==> src/rtl/led_breathe.sv <==
// PWM breathing LED driver: ramp up, hold high, ramp down, hold low, repeat while en.
// Optional GAMMA_EN: drive the PWM comparator with (duty*duty)>>PWM_BITS instead of raw duty.
module led_breathe #(
    parameter int PWM_BITS   = 8,
    parameter int STEP_DIV   = 105469,
    parameter int HOLD_STEPS = 64
) (
    input  logic                clk27m,
    input  logic                rst,
    input  logic                en,
    output logic                led_out,
    output logic [PWM_BITS-1:0] duty,
    output logic                cycle_done
);

    localparam int PW = (STEP_DIV > 1) ? $clog2(STEP_DIV) : 1;
    localparam int HW = (HOLD_STEPS > 1) ? $clog2(HOLD_STEPS) : 1;

    localparam logic [PWM_BITS-1:0] MAX_M1     = {{(PWM_BITS-1){1'b1}}, 1'b0};
    localparam logic [PWM_BITS-1:0] ONE        = {{(PWM_BITS-1){1'b0}}, 1'b1};
    localparam logic [PW-1:0]       PRESC_LAST = PW'(STEP_DIV - 1);
    localparam logic [HW-1:0]       HOLD_LAST  = HW'(HOLD_STEPS - 1);

    typedef enum logic [2:0] {
        S_IDLE,
        S_RAMP_UP,
        S_HOLD_HI,
        S_RAMP_DOWN,
        S_HOLD_LO
    } state_t;

    state_t              r_state, w_state_nxt;
    logic [PWM_BITS-1:0] r_duty, w_duty_nxt;
    logic [HW-1:0]       r_hold, w_hold_nxt;
    logic [PW-1:0]       r_presc;
    logic [PWM_BITS-1:0] r_pwm;
    logic                r_led;
    logic                r_done, w_done_nxt;
    logic                w_tick;
    logic                w_presc_clr;
    logic [PWM_BITS-1:0] w_duty_eff;

    assign w_tick = (r_presc == PRESC_LAST);

`ifdef GAMMA_EN
    logic [2*PWM_BITS-1:0] w_sq;
    assign w_sq       = (2*PWM_BITS)'(r_duty) * (2*PWM_BITS)'(r_duty);
    assign w_duty_eff = w_sq[2*PWM_BITS-1:PWM_BITS];
`else
    assign w_duty_eff = r_duty;
`endif

    always_comb begin
        w_state_nxt = r_state;
        w_duty_nxt  = r_duty;
        w_hold_nxt  = r_hold;
        w_done_nxt  = 1'b0;
        w_presc_clr = 1'b0;
        case (r_state)
            S_IDLE: begin
                w_duty_nxt = '0;
                if (en) begin
                    w_state_nxt = S_RAMP_UP;
                    w_presc_clr = 1'b1;
                end
            end
            S_RAMP_UP: begin
                if (w_tick) begin
                    w_duty_nxt = r_duty + ONE;
                    if (r_duty == MAX_M1) begin
                        w_state_nxt = S_HOLD_HI;
                        w_hold_nxt  = '0;
                    end
                end
            end
            S_HOLD_HI: begin
                if (w_tick) begin
                    if (r_hold == HOLD_LAST) begin
                        w_state_nxt = S_RAMP_DOWN;
                    end else begin
                        w_hold_nxt = r_hold + HW'(1);
                    end
                end
            end
            S_RAMP_DOWN: begin
                if (w_tick) begin
                    w_duty_nxt = r_duty - ONE;
                    if (r_duty == ONE) begin
                        w_state_nxt = S_HOLD_LO;
                        w_hold_nxt  = '0;
                    end
                end
            end
            S_HOLD_LO: begin
                if (w_tick) begin
                    if (r_hold == HOLD_LAST) begin
                        // Prescaler keeps running so back-to-back breaths stay on one tick grid.
                        w_done_nxt  = 1'b1;
                        w_state_nxt = en ? S_RAMP_UP : S_IDLE;
                    end else begin
                        w_hold_nxt = r_hold + HW'(1);
                    end
                end
            end
            default: begin
                w_state_nxt = S_IDLE;
                w_duty_nxt  = '0;
            end
        endcase
    end

    always_ff @(posedge clk27m) begin
        if (rst) begin
            r_state <= S_IDLE;
            r_duty  <= '0;
            r_hold  <= '0;
            r_presc <= '0;
            r_pwm   <= '0;
            r_led   <= 1'b0;
            r_done  <= 1'b0;
        end else begin
            r_state <= w_state_nxt;
            r_duty  <= w_duty_nxt;
            r_hold  <= w_hold_nxt;
            r_presc <= (w_presc_clr || w_tick) ? '0 : r_presc + PW'(1);
            r_pwm   <= r_pwm + ONE;
            r_led   <= (r_pwm < w_duty_eff);
            r_done  <= w_done_nxt;
        end
    end

    assign led_out    = r_led;
    assign duty       = r_duty;
    assign cycle_done = r_done;

endmodule

==> config.mk <==
export PLATFORM = ihp-sg13g2
export DESIGN_NAME = led_breathe
export DESIGN_NICKNAME = d
export VERILOG_FILES = /design/src/rtl/led_breathe.sv
export SDC_FILE = /design/constraint.sdc
export NUM_CORES = 1
export LEC_CHECK = 0
export ABC_AREA = 0
export BUFFER_PORTS_ARGS = -buffer_cell sg13g2_buf_2
export CORE_ASPECT_RATIO = 2
export CORE_UTILIZATION = 40
export DETAILED_ROUTE_END_ITERATION = 7
export GPL_ROUTABILITY_DRIVEN = 0
export PLACE_DENSITY = 0.53
export SYNTH_ARGS = -nofsm -noshare
export SYNTH_HDL_FRONTEND = slang
export SYNTH_SLANG_ARGS = --single-unit
==> constraint.sdc <==
create_clock -name clk27m -period 1.6 [get_ports clk27m]
set_input_delay 0.08 -clock clk27m [delete_from_list [all_inputs] [get_ports clk27m]]
set_output_delay 0.08 -clock clk27m [all_outputs]
set_load 0.01 [all_outputs]
==> summary.txt, run 1 <==
Placement
  • Hpwl dp: 6.920 mm
  • IO Port Bufs: 12
  • Post-place instance area: 0.005195 mm²

Timing
  • RSZ-0062 raised after global routing: false
  • Worst Tran Pin Value: 255.4 ps
  • Final Max Slew Viols: 0
  • Hold slack: 203.7 ps
  • Final hold vios: 0
  • Max-fanout violation count: 0
  • Tcrit/Tclk final: 92.31%
  • Rel. slew slack: 89.82%
  • Final Skew: 4.517 ps
  • Peak Freq: 677.1 MHz
  • Setup TNS: 0 ps
  • Tmin final: 1477 ps
  • Final setup vio count: 0

Drt
  • Drt drc: 0
  • Detailed-route via count: 2232
  • 1st-iter DRT viols: 132
  • WL final: 8.638 mm
  • DRT Pass-1 Iters: 4
  • Vias per Instance: 5.708
  • Average wire per standard cell: 22.09 µm
  • Routed Antenna Nets: 0

Worst setup path
  • CP required: 1650 ps
  • Worst reg2reg path depth: 8
  • Max Fanout on Critical Path: 6
  • Reg-to-Reg Start: r_presc[14]
  • Startpoint types: flip-flop
  • Critical path class: flip-flop to flip-flop
  • Crit path launch: r_presc[14]
  • Critical Path AT: 1530 ps
  • Reg-to-Reg End: duty[7]
  • Crit. End Element: flip-flop
  • Crit path to: duty[7]
  • Reg-to-reg slack, setup: 120 ps

CTS
  • Max H-tree Level: 3
  • CTS sink count: 44
  • CTS buffer count: 9
  • Clk Latency, worst-skew pair: 180 ps
  • CTS max path bufs: 2
  • Post-CTS setup buffers: 0
  • Clk slew on worst S/H paths: 30 ps
  • Clk root buf: buf_8
  • CTS tree: done
  • Hold-fix buffers, CTS: 0
  • Post-CTS sizing: 0

Die
  • Die height: 188.7 µm
  • Tap cells: 0
  • Starting Density: 40.96%
  • I/O pins: 13
  • Site row count: 40
  • DIE AREA: 0.02111 mm²
  • Core ar.: 0.01154 mm²
  • Die X: 111.9 µm

Global routing
  • Initial antenna violation count: 0
  • GR Overflow Total: 0
  • Total track usage: 6.170%
  • Vias in the first global route: 2137
  • Global-route wire length before repair: 13.97 mm
  • Largest net degree at the start of global routing: 9

Synth
  • Post-Syn Area per Cell: 15.10 µm²
  • Largest cells by area after synthesis: dfrbpq_1 (46%), nor2_1 (7.1%), xor2_1 (4.6%), nand3_1 (4.6%), o21ai_1 (4.4%)
  • Synth cell types: 33
  • Top-area cell type share of the netlist area: 45.61%
  • FF+latch count, synth: 44
  • Post-synth top area cell: dfrbpq_1
  • Main synth FF type: dfrbpq_1
  • Mapped Cells: 313
  • Sequential area share after synthesis: 45.61%
  • Post-synthesis cell area: 0.004727 mm²
  • Yosys warnings: 1

Layout
  • Most common cell after layout, fill and taps aside: nor2_1
  • Storage cell area: 0.002156 mm²
  • Final Util: 47.36%
  • ANT cells: 0
  • Share of layout cells above drive strength 1: 8.184%
  • Area Overhead vs Synth: 15.62%
  • Area occupied by multi-input gates: 0.002419 mm²
  • Final nets: 392
  • Fillers: 727
  • Finished Cell Area: 0.005465 mm²
  • Commonest non-fill, non-tap cells in the layout: nor2_1 (46), dfrbpq_1 (44), tiehi (44)

Min path
  • HP Class: primary input to flip-flop

Pwr
  • Power Total: 0.002671 W
  • Leakage: 390.8 nW
  • VDD IR max: 4599 µV
  • Power Dens Cells: 488.7 mW/mm²

Run
  • Max cap viols: 0

Run status
  • Status: complete, no violations
## state kept, by name, indices dropped and copies added (netlist names)
name,flops
cycle_done,1
led_out,1
duty,8
r_presc,17
r_state,3
r_hold,6
r_pwm,8
## cell type report
cell class                      count  area share (%)
Timing Repair Buffer               33           4.980
Clock buffer                        9           3.884
Inverter                           12           1.195
Multi-Input combinational cell    245           44.26
Sequential cell                    44           39.44
Tie cell                           44           5.843
Clock inverter                      4          0.3984
## synthesized netlist by cell type, types with 2 or more instances
master	number
inv_1	12
nand2b_1	9
or2_1	2
a22oi_1	4
nor2_2	2
xnor2_1	9
and4_1	7
o21ai_1	23
a221oi_1	3
buf_1	11
xor2_1	15
nand3_1	24
nor3_1	10
a21oi_1	16
nand4_1	11
dfrbpq_1	44
or4_1	2
nand2_1	26
nor2_1	46
nor2b_1	9
nor4_1	5
mux2_1	5
and2_1	8
## worst min path at each step
| stage | startpoint | endpoint | slack (ps) | depth (start not counted) |
|---|---|---|---|---|
| 2_1_floorplan | cycle_done | cycle_done | 250 | 0 |
| 3_3_place_gp | r_presc[0] | r_presc[0] | 300 | 1 |
| 3_5_place_dp | r_presc[0] | r_presc[0] | 300 | 1 |
| 4_1_cts | rst | duty[0] | 200 | 3 |
| 5_1_grt | rst | duty[0] | 210 | 3 |
| 6_report | rst | duty[0] | 200 | 3 |
## metrics by stage
stage | std cells | setup WS, ps
final | 391 | 123.1
after global placement | 374 | 170.5
after global routing | 391 | 7.299
after floorplan | 356 | 304.7
after CTS | 387 | 105.0
after detailed placement | 374 | 106.9
## critical path, stage by stage, from the launching register on
cell	delay, ps
dfrbpq_1	210
nor4_2	220
nand4_1	240
o21ai_1	210
buf_1	130
nand2_2	60
buf_4	100
o21ai_1	100
a21oi_1	80
## cell families after synthesis
| logic type | synth area share, % |
|---|---|
| compound gates | 9.901 |
| xor+xnor | 7.371 |
| buf+inv | 3.071 |
| flops | 45.61 |
| mux | 1.919 |
| other cells | 0.1536 |
| simple gates | 31.98 |
## routing by layer
| metal | share of wire, % | wire length, µm | track usage (%) |
|---|---|---|---|
| Metal3 | 30 | 2560 | 7.014 |
| Metal2 | 68 | 5851 | 19.04 |
| Metal5 | 0 | 0 | 0 |
| Metal4 | 2.6 | 226 | 0 |
## power breakdown
group / internal [W] / switching (W)
sequential: 0.00153 / 0.0000284
combinational: 0.000158 / 0.000249
clock: 0.000420 / 0.000281
No activity file was read; power rests on OpenSTA's default activity.
==> run 2: changes to the inputs <==
- PLACE_DENSITY: 0.53 -> 0.69
- RECOVER_POWER: unset -> 100
==> summary.txt, run 2 (synthesized netlist as in run 1, its figures left out) <==
Layout
  • Most flops, register: r_presc
  • Max FFs per register: 17
  • Area Overhead vs Synth: 14.13%
  • Final Util: 46.75%
  • Storage cell area: 0.002156 mm²
  • Area occupied by multi-input gates: 0.002413 mm²
  • Final nets: 387
  • Share of layout cells above drive strength 1: 4.663%
  • Fillers: 717
  • Commonest non-fill, non-tap cells in the layout: nor2_1 (46), dfrbpq_1 (44), tiehi (44)
  • Most common cell after layout, fill and taps aside: nor2_1
  • ANT cells: 0

Drt
  • DRT Pass-1 Iters: 4
  • WL final: 8.118 mm
  • 1st-iter DRT viols: 160
  • Routed Antenna Nets: 0
  • Vias per Instance: 5.946
  • Drt drc: 0
  • Detailed-route via count: 2295
  • Average wire per standard cell: 21.03 µm

Global routing
  • Total track usage: 5.926%
  • GR Overflow Total: 0
  • Vias in the first global route: 2200
  • Global-route wire length before repair: 13.57 mm
  • Initial antenna violation count: 0
  • Largest net degree at the start of global routing: 9

Worst setup path
  • Crit. End Element: flip-flop
  • Reg-to-Reg End: r_state[2]
  • Max Fanout on Critical Path: 4
  • Reg-to-reg slack, setup: 150 ps
  • Startpoint types: flip-flop
  • Reg-to-Reg Start: r_presc[14]
  • CP required: 1660 ps
  • Critical path class: flip-flop to flip-flop
  • Critical Path AT: 1520 ps
  • Worst reg2reg path depth: 7

CTS
  • Post-CTS setup buffers: 0
  • CTS buffer count: 9
  • Hold-fix buffers, CTS: 0
  • CTS tree: done
  • CTS sink count: 44
  • Clk root buf: buf_8
  • CTS max path bufs: 2
  • Clk slew on worst S/H paths: 30 ps
  • Post-CTS sizing: 0
  • Max H-tree Level: 3
  • Clk Latency, worst-skew pair: 180 ps

Die
  • Die X: 111.9 µm
  • Core ar.: 0.01154 mm²
  • I/O pins: 13
  • DIE AREA: 0.02111 mm²
  • Tap cells: 0
  • Die height: 188.7 µm
  • Site row count: 40
  • Starting Density: 40.96%

Run
  • Max cap viols: 0

Pwr
  • Sw Pwr: 0.0005437 W
  • VDD IR max: 3353 µV
  • Logic gate share of total power: 14.0%
  • Leakage: 396.7 nW
  • Clock share of power: 26.6%
  • P_int: 0.002089 W
  • Power Dens Cells: 488.1 mW/mm²
  • Switch share: 20.65%
  • Seq pwr share: 59.3%

Run status
  • Status: complete, no violations

Timing
  • RSZ-0062 raised after global routing: false
  • Max-fanout violation count: 0
  • Peak Freq: 688.5 MHz
  • Final Max Slew Viols: 0
  • Setup TNS: 0 ps
  • Final hold vios: 0
  • Final Skew: 2.936 ps
  • Tcrit/Tclk final: 90.77%
  • Tmin final: 1452 ps
  • Rel. slew slack: 89.15%
  • Worst Tran Pin Value: 272.1 ps
  • Final setup vio count: 0

Min path
  • Hold wc startpoint: rst
  • HP Class: primary input to flip-flop
  • Hold worst-path end: duty[2]
  • Hold Path Depth: 2

Placement
  • Hpwl dp: 6.473 mm
  • IO Port Bufs: 12
[run 2: cell count changes in the layout (fill, tap and decap cells not counted), sizes merged]
cell,before,now
buf,42,37
[run 2: worst max-delay path by stage]
| stage | start | end | slack (ps) | cells past startpoint |
|---|---|---|---|---|
| 2_1_floorplan | r_presc[14] | r_state[0] | 300 | 6 |
| 3_3_place_gp | r_presc[3] | r_hold[4] | 180 | 6 |
| 3_5_place_dp | r_presc[3] | r_hold[0] | 130 | 6 |
| 4_1_cts | r_presc[3] | r_hold[2] | 120 | 6 |
| 5_1_grt | r_presc[14] | r_state[2] | 40 | 7 |
| 6_report | r_presc[14] | r_state[2] | 150 | 7 |
[run 2: metrics by stage]
stage	total power, W	setup WS (ps)	hold WS [ps]	area [µm²]	std cells
3_5_place_dp	0.001949	134.2	293.4	5178	372
5_1_grt	0.002745	38.01	101.8	5394	386
3_3_place_gp	0.001943	177.6	292.6	5178	372
2_1_floorplan	0.001858	304.7	247.3	5039	356
4_1_cts	0.002658	123.9	97.79	5412	385
6_report	0.002633	147.6	102.9	5394	386
[run 2: area by class of cell]
cell class	instances	share of cell area, %
tie cells	44	5.920
clock buffers	9	3.935
multi-input cells	245	44.74
inverters	12	1.211
clock inverters	4	0.4036
flip-flops and latches	44	39.96
repair buffers	28	3.835
[run 2: critical path: stages, from the launching register on]
cell and delay (ps):
dfrbpq_1 200, nor4_2 210, nand4_1 140, buf_1 120, o21ai_1 220, a21oi_1 140
nand2b_2 150, mux2_1 150
[run 2: power groups by stage]
stage | sequential [W] | combinational [W] | clock (W)
floorplan | 0.00156 | 0.000296 | 0
global placement | 0.00157 | 0.000368 | 0
detailed placement | 0.00158 | 0.000373 | 0
CTS | 0.00156 | 0.000373 | 0.000722
global route | 0.00157 | 0.000416 | 0.000763
finish | 0.00156 | 0.000370 | 0.000701
[run 2: metal layers]
| metal | track usage (%) | vias up | share of wire [%] | wire length, µm |
|---|---|---|---|---|
| Metal4 | 0.1107 | 0 | 5.8 | 469 |
| Metal2 | 18.53 | 1001 | 65 | 5243 |
| Metal1 | - | 1229 | - | - |
| Metal5 | 0 | - | 0 | 0 |
| Metal3 | 6.462 | 65 | 30 | 2404 |
==> run 3: changes to the inputs <==
- PLACE_DENSITY: 0.69 -> 0.59
==> summary.txt, run 3 (synthesized netlist as in run 1, its figures left out) <==
CTS
  • Hold-fix buffers, CTS: 0
  • CTS sink count: 44
  • Max H-tree Level: 3
  • CTS tree: done
  • CTS max path bufs: 2
  • Post-CTS setup buffers: 0
  • Clk Latency, worst-skew pair: 180 ps
  • Post-CTS sizing: 0
  • Clk slew on worst S/H paths: 30 ps
  • CTS buffer count: 9
  • Clk root buf: buf_8

Layout
  • Fillers: 751
  • Most flops, register: r_presc
  • Area Overhead vs Synth: 14.28%
  • Max FFs per register: 17
  • Share of layout cells above drive strength 1: 4.651%
  • ANT cells: 0
  • Commonest non-fill, non-tap cells in the layout: nor2_1 (46), dfrbpq_1 (44), tiehi (44)
  • Most common cell after layout, fill and taps aside: nor2_1
  • Final nets: 388

Worst setup path
  • Max Fanout on Critical Path: 5
  • Critical Path AT: 1560 ps
  • Slowest CP cell: dfrbpq_1
  • CP required: 1660 ps
  • Critical path class: flip-flop to flip-flop
  • Startpoint types: flip-flop
  • Crit. End Element: flip-flop
  • Worst path max stage delay: 230 ps
  • Crit-path cells: and4_1, nand4_1, o21ai_1, buf_1, a21oi_2, nand2b_1, mux2_1

Timing
  • Final Skew: 2.975 ps
  • Final Max Slew Viols: 0
  • Worst Tran Pin Value: 285.4 ps
  • RSZ-0062 raised after global routing: false
  • Tmin final: 1504 ps
  • Final hold vios: 0
  • Final setup vio count: 0
  • Max-fanout violation count: 0
  • Setup TNS: 0 ps
  • Tcrit/Tclk final: 94.01%
  • Peak Freq: 664.8 MHz
  • Rel. slew slack: 88.62%

Global routing
  • Initial antenna violation count: 0
  • GR Overflow Total: 0
  • Vias in the first global route: 2171
  • Largest net degree at the start of global routing: 9
  • Total track usage: 6.092%
  • Global-route wire length before repair: 13.91 mm

Die
  • Die X: 111.9 µm
  • Site row count: 40
  • I/O pins: 13
  • Tap cells: 0
  • Die height: 188.7 µm
  • Core ar.: 0.01154 mm²
  • Starting Density: 40.96%
  • DIE AREA: 0.02111 mm²

Drt
  • Detailed-route via count: 2274
  • Drt drc: 0
  • WL final: 8.553 mm
  • Metal2 WL: 5.784 mm
  • Average wire per standard cell: 22.10 µm
  • Vias per Instance: 5.876
  • WL Metal3: 2.591 mm
  • WL Metal4: 178 µm
  • 1st-iter DRT viols: 112
  • DRT Pass-1 Iters: 4
  • Routed Antenna Nets: 0

Pwr
  • Leakage: 390.5 nW
  • Power Dens Cells: 491.7 mW/mm²
  • VDD IR max: 3248 µV
  • Power Total: 0.002656 W

Run status
  • Status: complete, no violations

Min path
  • HP Class: primary input to flip-flop

Placement
  • Hpwl dp: 6.742 mm
  • IO Port Bufs: 12

Run
  • Max cap viols: 0
==> run 3: area by class of cell <==
type	instances	area, µm²	share of cell area [%]
repair buffers	29	214.1	3.964
clock inverters	4	21.77	0.4031
inverters	12	65.32	1.209
flip-flops and latches	44	2156	39.91
tie cells	44	319.3	5.912
multi-input cells	245	2413	44.68
clock buffers	9	212.3	3.930
==> run 3: critical path: cells and delay by family, from the launching register on <==
kind	cells	cell delay (ps)
simple gates	3	590
flops	1	230
compound gates	2	260
mux	1	160
buf+inv	1	150
==> run 3: final timing paths <==
kind	start	endpoint	slack, ps	cells after the start
worst min register to register	r_presc[0]	r_presc[0]	310	1
worst min-delay path	rst	cycle_done	130	2
worst max-delay path	r_presc[2]	r_state[2]	100	7
worst max register to register	r_presc[2]	r_state[2]	100	7
==> run 3: stage by stage <==
step                      instances  utilization (%)  hold slack [ps]  setup WS [ps]  area [µm²]
after global routing            387            46.81            117.1          5.285        5401
after CTS                       385            46.92            110.1          93.75        5414
after floorplan                 356                -            247.3          304.7        5039
after global placement          372            44.89            300.0          170.0        5180
after detailed placement        372            44.89            306.7          106.6        5180
final                           387            46.81            127.6          95.77        5401
==> run 3: layer usage <==
layer	global-route usage [%]	vias up	share of wire (%)
Metal1	-	1229	-
Metal2	19.11	1006	68
Metal3	6.686	39	30
Metal4	0	0	2.1
Metal5	0	-	0
==> run 3: where the power goes <==
part / switching (W) / total [W] / internal [W]
Sequential: 0.0000314 / 0.00157 / 0.00153
Combinational: 0.000242 / 0.000378 / 0.000136
Clock: 0.000292 / 0.000712 / 0.000420
Total: 0.000565 / 0.00266 / 0.00209
